<file path="src/rtl/ps2_key_decoder.sv">
// ps2_key_decoder
//   Receives PS/2 keyboard frames, decodes scan-code set 2 make codes into
//   ASCII and queues one ASCII code per keystroke in a first-word-fall-through
//   FIFO for the game's character-hit logic.
//
//   Optional feature macro: PS2_SHIFT_UPPER_EN
//     defined   : shift turns letters into uppercase and digits into their
//                 US-layout shifted symbols; shift_held reports the flag.
//     undefined : shift is tracked internally but never alters the mapping;
//                 shift_held is tied to 0.
//
// Ports
//   clk        in   system clock (CLOCK_50)
//   rst_n      in   asynchronous active-low reset
//   ps2_clk    in   raw PS/2 clock line (asynchronous)
//   ps2_dat    in   raw PS/2 data line (asynchronous)
//   rd_en      in   pop the head entry; ignored when FIFO empty
//   ascii      out  FIFO head, 8'h00 when empty
//   valid      out  FIFO non-empty
//   overflow   out  sticky: a decoded key was dropped because FIFO was full
//   parity_err out  one-cycle pulse per frame rejected by parity or stop bit
//   shift_held out  a shift key is currently held down
module ps2_key_decoder #(
  parameter int TIMEOUT_CYCLES = 50000,
  parameter int FIFO_DEPTH     = 8
) (
  input  logic       clk,
  input  logic       rst_n,
  input  logic       ps2_clk,
  input  logic       ps2_dat,
  input  logic       rd_en,
  output logic [7:0] ascii,
  output logic       valid,
  output logic       overflow,
  output logic       parity_err,
  output logic       shift_held
);

  localparam int AW = $clog2(FIFO_DEPTH);
  localparam int TW = $clog2(TIMEOUT_CYCLES + 1);

  typedef enum logic [1:0] {S_IDLE, S_DATA, S_PARITY, S_STOP} state_e;

  // Scan code -> {hit, ascii}; upper selects the shifted character set.
  function automatic logic [8:0] map_code(input logic [7:0] code, input logic upper);
    logic [7:0] a;
    logic       hit;
    hit = 1'b1;
    case (code)
      8'h1C: a = 8'h61; 8'h32: a = 8'h62; 8'h21: a = 8'h63; 8'h23: a = 8'h64;
      8'h24: a = 8'h65; 8'h2B: a = 8'h66; 8'h34: a = 8'h67; 8'h33: a = 8'h68;
      8'h43: a = 8'h69; 8'h3B: a = 8'h6A; 8'h42: a = 8'h6B; 8'h4B: a = 8'h6C;
      8'h3A: a = 8'h6D; 8'h31: a = 8'h6E; 8'h44: a = 8'h6F; 8'h4D: a = 8'h70;
      8'h15: a = 8'h71; 8'h2D: a = 8'h72; 8'h1B: a = 8'h73; 8'h2C: a = 8'h74;
      8'h3C: a = 8'h75; 8'h2A: a = 8'h76; 8'h1D: a = 8'h77; 8'h22: a = 8'h78;
      8'h35: a = 8'h79; 8'h1A: a = 8'h7A;
      8'h45: a = 8'h30; 8'h16: a = 8'h31; 8'h1E: a = 8'h32; 8'h26: a = 8'h33;
      8'h25: a = 8'h34; 8'h2E: a = 8'h35; 8'h36: a = 8'h36; 8'h3D: a = 8'h37;
      8'h3E: a = 8'h38; 8'h46: a = 8'h39;
      8'h29: a = 8'h20;
      default: begin hit = 1'b0; a = 8'h00; end
    endcase
    if (upper && (a >= 8'h61) && (a <= 8'h7A)) begin
      a = a - 8'h20;
    end else if (upper && (a >= 8'h30) && (a <= 8'h39)) begin
      case (a)
        8'h30: a = 8'h29; 8'h31: a = 8'h21; 8'h32: a = 8'h40; 8'h33: a = 8'h23;
        8'h34: a = 8'h24; 8'h35: a = 8'h25; 8'h36: a = 8'h5E; 8'h37: a = 8'h26;
        8'h38: a = 8'h2A; 8'h39: a = 8'h28;
        default: a = a;
      endcase
    end else begin
      a = a;
    end
    return {hit, a};
  endfunction

  // ---------------- state ----------------
  logic [2:0]    clk_sync_q, clk_sync_d;
  logic [1:0]    dat_sync_q, dat_sync_d;
  state_e        state_q, state_d;
  logic [2:0]    bit_cnt_q, bit_cnt_d;
  logic [7:0]    sr_q, sr_d;
  logic          par_q, par_d;
  logic [TW-1:0] tmo_q, tmo_d;
  logic          strobe_q, strobe_d;
  logic [7:0]    code_q, code_d;
  logic          perr_q, perr_d;
  logic          ext_q, ext_d, brk_q, brk_d, shift_q, shift_d;
  logic [7:0]    held_q, held_d;
  logic          push_q, push_d;
  logic [7:0]    push_data_q, push_data_d;
  logic [AW:0]   wr_ptr_q, wr_ptr_d, rd_ptr_q, rd_ptr_d;
  logic [7:0]    mem_q [FIFO_DEPTH];
  logic [7:0]    mem_d [FIFO_DEPTH];
  logic          ovf_q, ovf_d;

  logic          fall_s, bit_s, empty_s, full_s, pop_s, wr_s, upper_s;
  logic [8:0]    map_s;

`ifdef PS2_SHIFT_UPPER_EN
  assign upper_s    = shift_q;
  assign shift_held = shift_q;
`else
  assign upper_s    = 1'b0;
  assign shift_held = 1'b0;
`endif

  // Synchroniser, frame FSM and timeout next-state.
  always_comb begin
    clk_sync_d = {clk_sync_q[1:0], ps2_clk};
    dat_sync_d = {dat_sync_q[0], ps2_dat};
    fall_s     = clk_sync_q[2] & ~clk_sync_q[1];
    bit_s      = dat_sync_q[1];
    state_d    = state_q;
    bit_cnt_d  = bit_cnt_q;
    sr_d       = sr_q;
    par_d      = par_q;
    tmo_d      = tmo_q;
    strobe_d   = 1'b0;
    code_d     = code_q;
    perr_d     = 1'b0;
    if (fall_s) begin
      tmo_d = {TW{1'b0}};
      case (state_q)
        S_IDLE: begin
          if (!bit_s) begin
            state_d   = S_DATA;
            bit_cnt_d = 3'd0;
          end else begin
            state_d = S_IDLE;
          end
        end
        S_DATA: begin
          sr_d = {bit_s, sr_q[7:1]};
          if (bit_cnt_q == 3'd7) begin
            state_d = S_PARITY;
          end else begin
            bit_cnt_d = bit_cnt_q + 3'd1;
          end
        end
        S_PARITY: begin
          par_d   = bit_s;
          state_d = S_STOP;
        end
        S_STOP: begin
          // Odd parity: the 8 data bits plus parity bit must hold an odd count of ones.
          if (bit_s && (^{par_q, sr_q})) begin
            strobe_d = 1'b1;
            code_d   = sr_q;
          end else begin
            perr_d = 1'b1;
          end
          state_d = S_IDLE;
        end
        default: state_d = S_IDLE;
      endcase
    end else if (state_q != S_IDLE) begin
      if (tmo_q == TW'(TIMEOUT_CYCLES - 1)) begin
        state_d = S_IDLE;
        tmo_d   = {TW{1'b0}};
      end else begin
        tmo_d = tmo_q + TW'(1);
      end
    end else begin
      tmo_d = {TW{1'b0}};
    end
  end

  // Scan-code decoder: prefix tracking, held-key repeat suppression, push request.
  always_comb begin
    ext_d       = ext_q;
    brk_d       = brk_q;
    held_d      = held_q;
    shift_d     = shift_q;
    push_d      = 1'b0;
    push_data_d = push_data_q;
    map_s       = map_code(code_q, upper_s);
    if (strobe_q) begin
      if (code_q == 8'hE0) begin
        ext_d = 1'b1;
      end else if (code_q == 8'hF0) begin
        brk_d = 1'b1;
      end else begin
        ext_d = 1'b0;
        brk_d = 1'b0;
        if (ext_q) begin
          held_d = held_q;
        end else if (brk_q) begin
          if (code_q == held_q) begin
            held_d = 8'h00;
          end else begin
            held_d = held_q;
          end
          if ((code_q == 8'h12) || (code_q == 8'h59)) begin
            shift_d = 1'b0;
          end else begin
            shift_d = shift_q;
          end
        end else if ((code_q == 8'h12) || (code_q == 8'h59)) begin
          shift_d = 1'b1;
        end else if (map_s[8]) begin
          // Same code as the held key is typematic repeat: suppressed.
          if (code_q != held_q) begin
            held_d      = code_q;
            push_d      = 1'b1;
            push_data_d = map_s[7:0];
          end else begin
            held_d = held_q;
          end
        end else begin
          held_d = code_q;
        end
      end
    end else begin
      push_d = 1'b0;
    end
  end

  // FIFO pointers, storage and sticky overflow; a pop frees room for a same-cycle push.
  always_comb begin
    empty_s  = (wr_ptr_q == rd_ptr_q);
    full_s   = (wr_ptr_q[AW] != rd_ptr_q[AW]) && (wr_ptr_q[AW-1:0] == rd_ptr_q[AW-1:0]);
    pop_s    = rd_en & ~empty_s;
    wr_s     = push_q & (~full_s | pop_s);
    mem_d    = mem_q;
    wr_ptr_d = wr_ptr_q;
    rd_ptr_d = rd_ptr_q;
    ovf_d    = ovf_q | (push_q & full_s & ~pop_s);
    if (wr_s) begin
      mem_d[wr_ptr_q[AW-1:0]] = push_data_q;
      wr_ptr_d                = wr_ptr_q + (AW + 1)'(1);
    end else begin
      wr_ptr_d = wr_ptr_q;
    end
    if (pop_s) begin
      rd_ptr_d = rd_ptr_q + (AW + 1)'(1);
    end else begin
      rd_ptr_d = rd_ptr_q;
    end
  end

  // State registers; synchroniser resets to the idle-high line level.
  always_ff @(posedge clk or negedge rst_n) begin
    if (!rst_n) begin
      clk_sync_q  <= 3'b111;
      dat_sync_q  <= 2'b11;
      state_q     <= S_IDLE;
      bit_cnt_q   <= 3'd0;
      sr_q        <= 8'h00;
      par_q       <= 1'b0;
      tmo_q       <= {TW{1'b0}};
      strobe_q    <= 1'b0;
      code_q      <= 8'h00;
      perr_q      <= 1'b0;
      ext_q       <= 1'b0;
      brk_q       <= 1'b0;
      held_q      <= 8'h00;
      shift_q     <= 1'b0;
      push_q      <= 1'b0;
      push_data_q <= 8'h00;
      wr_ptr_q    <= {(AW + 1){1'b0}};
      rd_ptr_q    <= {(AW + 1){1'b0}};
      ovf_q       <= 1'b0;
      for (int i = 0; i < FIFO_DEPTH; i++) mem_q[i] <= 8'h00;
    end else begin
      clk_sync_q  <= clk_sync_d;
      dat_sync_q  <= dat_sync_d;
      state_q     <= state_d;
      bit_cnt_q   <= bit_cnt_d;
      sr_q        <= sr_d;
      par_q       <= par_d;
      tmo_q       <= tmo_d;
      strobe_q    <= strobe_d;
      code_q      <= code_d;
      perr_q      <= perr_d;
      ext_q       <= ext_d;
      brk_q       <= brk_d;
      held_q      <= held_d;
      shift_q     <= shift_d;
      push_q      <= push_d;
      push_data_q <= push_data_d;
      wr_ptr_q    <= wr_ptr_d;
      rd_ptr_q    <= rd_ptr_d;
      ovf_q       <= ovf_d;
      mem_q       <= mem_d;
    end
  end

  assign valid      = ~empty_s;
  assign ascii      = empty_s ? 8'h00 : mem_q[rd_ptr_q[AW-1:0]];
  assign overflow   = ovf_q;
  assign parity_err = perr_q;

endmodule

</file>
<file path="config.mk">
export PLATFORM = ihp-sg13g2
export DESIGN_NAME = ps2_key_decoder
export DESIGN_NICKNAME = d
export VERILOG_FILES = /design/src/rtl/ps2_key_decoder.sv
export SDC_FILE = /design/constraint.sdc
export NUM_CORES = 1
export LEC_CHECK = 0
export BUFFER_PORTS_ARGS = -buffer_cell sg13g2_buf_2
export CORE_MARGIN = 24
export CORE_UTILIZATION = 56
export DETAILED_ROUTE_END_ITERATION = 10
export GPL_TIMING_DRIVEN = 1
export PLACE_DENSITY = 0.84
export SYNTH_ARGS = -nofsm -noshare
export SYNTH_HDL_FRONTEND = slang
export SYNTH_SLANG_ARGS = --single-unit
</file>
<file path="constraint.sdc">
create_clock -name clk -period 1.7 [get_ports clk]
set_clock_uncertainty 0.2 [all_clocks]
set_input_delay 0.255 -clock clk [delete_from_list [all_inputs] [get_ports clk]]
set_output_delay 0.255 -clock clk [all_outputs]
set_load 0.05 [all_outputs]
</file>
==> out/metrics.yaml, run 1 <==
finish:
  drive_gt1_frac: 0.193
  nets: 780
  final_cell_area_um2: 15100
  syn_to_final_growth_pct: 21.5
  instances_no_fill: 773
  antenna_cells: 0
sta:
  setup_viol: 23
  slew_headroom: 0.888
  finalMaxSlewViolations: 0
  hold_viol_final: 0
  fmax_ghz: 0.563
  fin_crit_sh: 1.04
  drv_fanout: 1
  rsz0062_at_grt: "true"
  worst_slack_ns: -0.0755
  worstMarginPinSlew_ns: 0.280
  min_period_ns: 1.78
setup_path:
  worst_setup_path_end_kind: "register"
  ff2ff_path_depth: 10
  reg2reg_slack_ns: -0.08
  crit_arrival_ns: 1.82
  r2r-start: "rd_ptr_q[0]$_DFFE_PN0P_"
  critPathRequiredTime_ns: 1.74
  crit_type: "reg2reg"
  worst_setup_path_start_kind: "register"
  cp_max_fo: 7
  r2r-end: "mem_q[2]$_DFFE_PN0P_"
global_route:
  grtUsageTotal: 0.0779
  grt_pass1_vias: 5354
  grt_pass1_wl_um: 35400
  grt-ovfl-total: 0
  antenna_found_initial: 0
  grt_max_degree: 17
logic_synthesis:
  yosysTopAreaCell: "dfrbpq_1"
  synth_top_area_share: 0.505
  yosysSeqAreaShare: 0.505
  synth-compound-area-share: 0.0675
  ys_ff_latch: 128
  yosys-top-cells-count: "dfrbpq_1 (128), mux2_1 (77), nor2_1 (40), nand2_1 (30), xnor2_1 (28)"
  synth_comb_area_leader: "simple AND/OR/NAND/NOR gates"
  synthCells: 628
  synthMuxAreaShare: 0.156
  synth_xor_area_frac: 0.0515
  ys_types: 39
  synth_ff_type: "dfrbpq_1"
  synth_top_cells_by_area: "dfrbpq_1 (51%), mux2_1 (11%), mux4_1 (4.3%)"
  syn_area_per_cell_um2: 19.8
  yosysWarnings: 1
  synth_most_common_cell: "dfrbpq_1"
  syn_area_um2: 12400
  synthSimpleGateAreaFrac: 0.156
outcome:
  status: "finished, violations left"
  violations: "max-fanout violations, negative setup slack"
placed_design:
  hpwl_um: 14800
  dpl.cell_count: 686
  portBuffers: 14
  post_dp_cell_area_um2: 12700
  gp_congestion: 0.512
detailed_routing:
  vias: 5469
  first_pass_iters: 4
  viasPerCell: 7.08
  drc_errors: 0
  drtIter0Drc: 458
  wl_metal3_um: 8970
  routed_wl_um: 24000
  postRouteAntennaNets: 0
  wl_per_cell_um: 31.1
  wl_metal4_um: 1620
  wl_metal2_um: 13400
floorplanning:
  die_y_um: 197
  core_um2: 21400
  nWellTaps: 0
  die_area_um2: 38800
  die_w_um: 197
  start_util: 0.581
  ioPinCount: 17
  rows: 38
clock_tree:
  clkSlewWorstSetupHoldPaths_ns: 0.03
  htree_num_levels: 5
  numCtsBuffers: 49
  clock_latency_ns: 0.38
  cts.sinks: 128
  cts_max_path_buffers: 3
  cts_root_buf: "buf_8"
  cts_tree: "built"
hold_path:
  worstHoldEndpoint: "clk_sync_q[2]$_DFF_PN1_"
  min_delay_path_depth: 0
  min_from: "clk_sync_q[1]$_DFF_PN1_"
  hold_class: "reg2reg"
flow_run:
  drv_cap: 0
power:
  leakage_nw: 541
  powerDensity_nw_per_um2: 631
  irDropWorstVdd_uv: 16300
critical path, stage by stage, from the launching register on:
cell      delay (ns)
dfrbpq_2        0.20
buf_4           0.10
xor2_1          0.17
nor3_1          0.09
nand3b_1        0.08
nand2_1         0.10
nor2_2          0.12
buf_2           0.12
nand3_1         0.18
buf_8           0.15
mux2_1          0.16
area by class of cell:
class | instances | area, µm²
clock buffer | 49 | 1500
fill | 818 | 6300
inverter | 18 | 103
tie | 2 | 14.5
sequential | 128 | 6290
timing repair buffer | 152 | 1720
multi-input combinational | 424 | 5450
worst max path at each step:
stage,from,endpoint,slack [ns],cells past startpoint
detailed placement,code_q[3]$_DFFE_PN0P_,held_q[7]$_DFFE_PN0P_,-0.04,10
CTS,rd_ptr_q[1]$_DFFE_PN0P_,ascii[0],-0.04,6
global route,rd_ptr_q[0]$_DFFE_PN0P_,mem_q[2]$_DFFE_PN0P_,-0.15,10
floorplan,rd_ptr_q[0]$_DFFE_PN0P_,ascii[1],0.02,5
finish,rd_ptr_q[0]$_DFFE_PN0P_,mem_q[2]$_DFFE_PN0P_,-0.08,10
global placement,code_q[0]$_DFFE_PN0P_,held_q[6]$_DFFE_PN0P_,0.03,9
state kept, by name, summed over array words and instances (netlist names), 2 cells and up:
signal and flops:
bit_cnt_q 3, clk_sync_q 3, code_q 8, dat_sync_q 2, held_q 8, mem_q 56
push_data_q 7, rd_ptr_q 4, sr_q 8, state_q 2, tmo_q 16, wr_ptr_q 4
placed cells by master (no fill, tap or decap), types with 3 or more instances in the layout:
cell type      count
and2_1            12
or2_1              4
inv_1             17
buf_2             19
a221oi_1           4
and3_1             3
nor3_2             6
nand2b_2           3
nand2_1           26
nor2_1            38
nor3_1            16
mux4_1            14
dlygate4sd3_1      6
a22oi_1           11
nand3_1           25
buf_8             54
dfrbpq_1         120
nand4_1           13
a21oi_1           19
buf_16            18
mux2_1            77
a21oi_2            9
or4_1              4
xnor2_1           28
nor4_1             6
nor2_2             6
nor2b_1           11
nand2b_1          17
nand3b_1           3
a21o_1            15
buf_1             89
and4_1             6
buf_4             15
dfrbpq_2           8
nand2_2            4
o21ai_1           20
xor2_1            16
per-stage QoR:
| step | util | worst slack, ns | TNS (ns) | hold WS [ns] | total power [mW] |
|---|---|---|---|---|---|
| 4_1_cts | 0.684 | -0.0389 | -0.184 | 0.0207 | 9.43 |
| 5_1_grt | 0.705 | -0.147 | -4.11 | 0.0297 | 9.75 |
| 3_5_place_dp | 0.592 | -0.0390 | -0.116 | -0.0145 | 5.36 |
| 6_report | 0.705 | -0.0755 | -0.668 | 0.0222 | 9.51 |
| 3_3_place_gp | 0.592 | 0.0332 | 0 | -0.0148 | 5.33 |
| 2_1_floorplan | - | 0.0225 | 0 | -0.0164 | 5.16 |
cell families after synthesis:
kind of cell / count (synthesis)
compound gates: 80
xor+xnor: 44
buf+inv: 75
flops: 128
mux: 91
other cells: 1
simple gates: 209
where the power goes:
part,internal (mW),total (mW),switching [mW]
Combinational,0.741,1.21,0.469
Clock,2.79,3.93,1.14
Sequential,4.27,4.37,0.102
Total,7.80,9.51,1.71
routing by layer:
layer   global-route usage  part of all wire  vias up
Metal1                   -                 -     2605
Metal2               0.216              0.56     2620
Metal3               0.106              0.37      242
Metal4             0.00330             0.067        2
Metal5                   0           0.00050        -
what timing repair did:
item                                    CTS  global route
hold buffers                              6             0
endpoints found under the hold margin     6             0
setup buffers                             9            23
endpoints found under the setup margin   30            65
pin swaps                                 8            19
resized for setup                        42            51
Note: power is estimated with default switching activity, not from simulation.
==> inputs of run 2 (changes only) <==
Settings changed: CORE_UTILIZATION 56 to 62, PLACE_DENSITY 0.84 to 0.88.
Clock period 1.7 ns to 2 ns, I/O delays scaled along.
==> out/metrics.yaml, run 2 (synthesis results as in run 1) <==
clock_tree:
  cts.sinks: 128  # unchanged
  cts_max_path_buffers: 3  # unchanged
  htree_num_levels: 5  # unchanged
  cts_root_buf: "buf_8"
  clkSlewWorstSetupHoldPaths_ns: 0.02  # about the same
  clock_latency_ns: 0.37  # about the same
  cts_tree: "built"
  numCtsBuffers: 49  # unchanged
placed_design:
  gp_congestion: 0.535  # +4.6%
  pre_cts_slack_ns: 0.149  # +0.188 ns
  portBuffers: 14  # unchanged
  hpwl_um: 14800  # -0.31%
  post_dp_cell_area_um2: 12400  # -1.9%
power:
  powerDensity_nw_per_um2: 562  # -11%
  total_power_mw: 7.87  # -17%
  irDropWorstVdd_uv: 6530  # -60%
  leakage_nw: 444  # -18%
sta:
  setup_viol: 0  # -100%
  worst_slack_ns: 0.0762  # +0.152 ns
  fin_crit_sh: 0.962  # -0.0825
  hold_ws_ns: 0.0138  # -0.00842 ns
  slew_headroom: 0.791  # -0.0974
  fmax_ghz: 0.520  # -7.7%
  finalMaxSlewViolations: 0  # unchanged
  hold_viol_final: 0  # unchanged
  drv_fanout: 1  # unchanged
  min_period_ns: 1.92  # +0.148 ns
  worstMarginPinSlew_ns: 0.525  # +0.244 ns
setup_path:
  critPathLaunch: "wr_ptr_q[1]$_DFFE_PN0P_"
  reg2reg_slack_ns: 0.08  # +0.15 ns
  crit_arrival_ns: 1.96  # +0.14 ns
  crit_slowest_cell: "nand3_1"
  cp_cell_sequence: "xor2_1 -> nor3_1 -> nand3b_1 -> nand2_1 -> nor2_2 -> nand3_1 -> mux2_1"
  r2r-end: "mem_q[38]$_DFFE_PN0P_"
  cp_max_fo: 8  # +1
  critPathRequiredTime_ns: 2.04  # +0.30 ns
  ff2ff_path_depth: 7  # -3
  worst_setup_path_end_kind: "register"
  worst_setup_path_start_kind: "register"
  slowest_delay_ns: 0.47  # +0.27 ns
  r2r-start: "wr_ptr_q[1]$_DFFE_PN0P_"
  crit_type: "reg2reg"
detailed_routing:
  first_pass_iters: 5  # +1
  drc_errors: 0  # unchanged
  postRouteAntennaNets: 0  # unchanged
  wl_per_cell_um: 30.3  # -2.4%
  routed_wl_um: 21700  # -9.8%
  drtIter0Drc: 379  # -17%
  viasPerCell: 7.28  # +3.0%
  vias: 5201  # -4.9%
finish:
  largest_reg_flops: 56  # unchanged
  regMostFlops: "mem_q"
  final_cell_area_um2: 14000  # -7.0%
  drive_gt1_frac: 0.125  # -0.0681
  layout_common_cells: "dfrbpq_1 (128), mux2_1 (77), buf_1 (63), nor2_1 (40), buf_8 (33)"
  antenna_cells: 0  # unchanged
  reg.largest.list: "mem_q (56), tmo_q (16)"
  final_common_cell: "dfrbpq_1"
  final_core_util: 0.730  # +0.0246
  syn_to_final_growth_pct: 13.0
  nets: 721  # -7.6%
floorplanning:
  nWellTaps: 0  # unchanged
  ioPinCount: 17  # unchanged
  die_area_um2: 35900  # -7.4%
  start_util: 0.646  # +0.0656
  die_y_um: 189  # -3.8%
  rows: 36  # -5.3%
  core_um2: 19200  # -10%
  die_w_um: 189  # -3.8%
flow_run:
  drv_cap: 0  # unchanged
hold_path:
  worstHoldEndpoint: "clk_sync_q[2]$_DFF_PN1_"
  min_from: "clk_sync_q[1]$_DFF_PN1_"
  hold_class: "reg2reg"
  min_delay_path_depth: 0  # unchanged
global_route:
  grt_pass1_vias: 5223  # -2.4%
  grtUsageTotal: 0.0821  # +0.00411
  grt_max_degree: 17  # unchanged
  grt_pass1_wl_um: 35000  # -1.2%
  antenna_found_initial: 0  # unchanged
  grt-ovfl-total: 0  # unchanged
outcome:
  violations: "max-fanout violations"
  status: "finished, violations left"
==> run 2: worst max-delay path, delay by kind of cell, from the launching register on <==
kind,cells,cell delay [ns]
xor gates and xnor gates,1,0.19
muxes,1,0.24
and+or+nand+nor,5,0.91
DFF,1,0.25
==> run 2: worst max-delay path by stage <==
stage,cells after the start,end,slack (ns)
2_1_floorplan,5,ascii[1],0.28
3_3_place_gp,9,push_data_q[2]$_DFFE_PN0P_,0.23
3_5_place_dp,9,push_data_q[0]$_DFFE_PN0P_,0.15
4_1_cts,6,ascii[4],0.02
5_1_grt,7,mem_q[52]$_DFFE_PN0P_,-0.006
6_report,7,mem_q[38]$_DFFE_PN0P_,0.08
==> run 2: metal layers <==
| layer | vias up | wire length [µm] | global-route usage |
|---|---|---|---|
| Metal1 | 2493 | - | - |
| Metal2 | 2483 | 11800 | 0.224 |
| Metal3 | 221 | 8650 | 0.114 |
| Metal4 | 4 | 1160 | 0.00234 |
| Metal5 | - | 23 | 0 |
==> run 2: metrics by stage <==
stage | instances | setup TNS [ns]
2_1_floorplan | 629 | 0
3_3_place_gp | 660 | 0
3_5_place_dp | 660 | 0
4_1_cts | 713 | 0
5_1_grt | 714 | -0.0116
6_report | 714 | 0
==> run 2: cell type report <==
class                           instances  area (µm²)
Timing Repair Buffer                   93         780
Multi-Input combinational cell        424        5350
Sequential cell                       128        6270
Clock buffer                           49        1500
Inverter                               18         103
Fill cell                             720        5190
Tie cell                                2        14.5
==> run 2: what timing repair did <==
item	in CTS	in global routing
hold endpoints to repair	4	0
hold buffers	4	0
gates resized for setup	3	6
setup buffers	0	1
endpoints found under the setup margin	4	13
==> run 2: power by group <==
part,switching (mW),internal [mW],total (mW)
clock network,0.961,2.37,3.33
registers,0.0959,3.63,3.72
logic,0.325,0.500,0.824
total,1.38,6.49,7.87
==> inputs of run 3 (changes only) <==
Settings changed: MAX_ROUTING_LAYER set to Metal4, RECOVER_POWER set to 100.
==> out/metrics.yaml, run 3 (synthesis results as in run 1) <==
detailed_routing:
  drc_errors: 0  # unchanged
  vias: 5154  # -0.90%
  postRouteAntennaNets: 0  # unchanged
  wl_per_cell_um: 30.3  # -0.17%
  first_pass_iters: 4  # -1
  wl_metal2_um: 11700  # -0.93%
  wl_metal3_um: 8600  # -0.52%
  drtIter0Drc: 380  # +0.26%
  viasPerCell: 7.23  # -0.76%
  wl_metal4_um: 1270  # +9.5%
  routed_wl_um: 21600  # -0.31%
power:
  swShare: 0.176  # +0.000306
  powerDensity_nw_per_um2: 563  # +0.19%
  irDropWorstVdd_uv: 6520  # -0.20%
  comb_power_share: 0.105  # about the same
  leakage_nw: 445  # about the same
  clkPwrFrac: 0.423  # about the same
  p_switching_mw: 1.38  # +0.21%
  seqPwrFrac: 0.473  # about the same
  p_int_mw: 6.49  # about the same
  total_power_mw: 7.88  # about the same
setup_path:
  worst_setup_path_end_kind: "register"
  critPathRequiredTime_ns: 2.04  # about the same
  cp_max_fo: 8  # unchanged
  crit_arrival_ns: 1.95  # about the same
  crit_type: "reg2reg"
  worst_setup_path_start_kind: "register"
clock_tree:
  htree_num_levels: 5  # unchanged
  cts_root_buf: "buf_8"
  clock_latency_ns: 0.37  # about the same
  clkSlewWorstSetupHoldPaths_ns: 0.02  # about the same
  postCtsSetupBuffers: 0  # unchanged
  cts_max_path_buffers: 3  # unchanged
  numCtsBuffers: 49  # unchanged
  cts_tree: "built"
  cts.sinks: 128  # unchanged
finish:
  final_core_util: 0.729  # -0.00113
  nets: 720  # -0.14%
  largest_reg_flops: 56  # unchanged
  layout_common_cells: "dfrbpq_1 (128), mux2_1 (77), buf_1 (66), nor2_1 (40), buf_8 (33)"
  final_common_cell: "dfrbpq_1"
  fillers: 726  # +0.83%
  regMostFlops: "mem_q"
  antenna_cells: 0  # unchanged
  instances_no_fill: 713  # -0.14%
  syn_to_final_growth_pct: 12.8
  final_cell_area_um2: 14000  # -0.16%
  drive_gt1_frac: 0.118  # -0.00684
  reg.largest.list: "mem_q (56), tmo_q (16)"
outcome:
  status: "finished, violations left"
  violations: "max-fanout violations"
placed_design:
  gp_congestion: 0.664  # +24%
  pre_cts_slack_ns: 0.149  # unchanged
  hpwl_um: 14800  # unchanged
  post_dp_cell_area_um2: 12400  # unchanged
  portBuffers: 14  # unchanged
  dpl.cell_count: 660  # unchanged
sta:
  setup_viol: 0  # unchanged
  drv_fanout: 1  # unchanged
  min_period_ns: 1.91  # -0.0112 ns
  fmax_ghz: 0.523  # +0.59%
  hold_ws_ns: 0.0133  # -0.000411 ns
  rsz0062_at_grt: "false"
  fin_crit_sh: 0.956  # -0.00562
  tns_ns: 0  # unchanged
  worst_slack_ns: 0.0874  # +0.0112 ns
  worstMarginPinSlew_ns: 0.515  # -0.00941 ns
  finalMaxSlewViolations: 0  # unchanged
  slew_headroom: 0.795  # +0.00375
  hold_viol_final: 0  # unchanged
global_route:
  grt-ovfl-total: 0  # unchanged
  grt_max_degree: 17  # unchanged
  grt_pass1_wl_um: 35100  # +0.25%
  grtUsageTotal: 0.114  # +0.0317
  antenna_found_initial: 0  # unchanged
  grt_pass1_vias: 5252  # +0.56%
flow_run:
  drv_cap: 0  # unchanged
hold_path:
  hold_class: "reg2reg"
floorplanning:
  start_util: 0.646  # unchanged
  die_area_um2: 35900  # unchanged
  nWellTaps: 0  # unchanged
  ioPinCount: 17  # unchanged
  die_y_um: 189  # unchanged
  die_w_um: 189  # unchanged
  rows: 36  # unchanged
  core_um2: 19200  # unchanged
==> run 3: timing repair <==
| action | in CTS | in global routing |
|---|---|---|
| hold endpoints to repair | 4 | 0 |
| gates cloned | 0 | 0 |
| endpoints found under the setup margin | 4 | 12 |
| resized for setup | 3 | 6 |
| hold buffers | 4 | 0 |
==> run 3: cell type report <==
class                   instances  area (µm²)  area share
tie cells                       2        14.5     0.00104
clock buffers                  49        1500       0.107
inverters                      18         103     0.00739
repair buffers                 92         760      0.0543
multi-input cells             424        5340       0.382
flip-flops and latches        128        6270       0.448
==> run 3: power by group through the flow <==
| stage | Sequential [mW] | Clock (mW) | Combinational [mW] |
|---|---|---|---|
| floorplan | 3.70 | 0 | 0.690 |
| global placement | 3.74 | 0 | 0.773 |
| detailed placement | 3.75 | 0 | 0.801 |
| CTS | 3.72 | 3.34 | 0.814 |
| global route | 3.74 | 3.47 | 0.867 |
| finish | 3.72 | 3.33 | 0.824 |
==> run 3: worst max-delay path, cell delays in order, from the launching register on <==
cell	delay (ns)
dfrbpq_1	0.29
nand2b_2	0.19
buf_1	0.18
nor3_1	0.15
a21o_1	0.12
a22oi_1	0.11
and4_1	0.15
a21o_1	0.18
inv_4	0.06
mux2_1	0.16
==> run 3: routing by layer <==
layer,track usage,share of wire,vias to the layer above
Metal2,0.224,0.54,2426
Metal5,-,0,-
Metal4,0.00271,0.059,0
Metal1,-,-,2485
Metal3,0.115,0.40,243
==> run 3: final timing paths <==
path | startpoint | endpoint | slack, ns | cells after the start
max | code_q[5]$_DFFE_PN0P_ | push_data_q[0]$_DFFE_PN0P_ | 0.09 | 9
min | clk_sync_q[1]$_DFF_PN1_ | clk_sync_q[2]$_DFF_PN1_ | 0.01 | 0
max reg2reg | code_q[5]$_DFFE_PN0P_ | push_data_q[0]$_DFFE_PN0P_ | 0.09 | 9
min reg2reg | clk_sync_q[1]$_DFF_PN1_ | clk_sync_q[2]$_DFF_PN1_ | 0.01 | 0
max in group asynchronous | rst_n | mem_q[36]$_DFFE_PN0P_ | 0.95 | 4
min in group asynchronous | rst_n | mem_q[17]$_DFFE_PN0P_ | 0.21 | 2
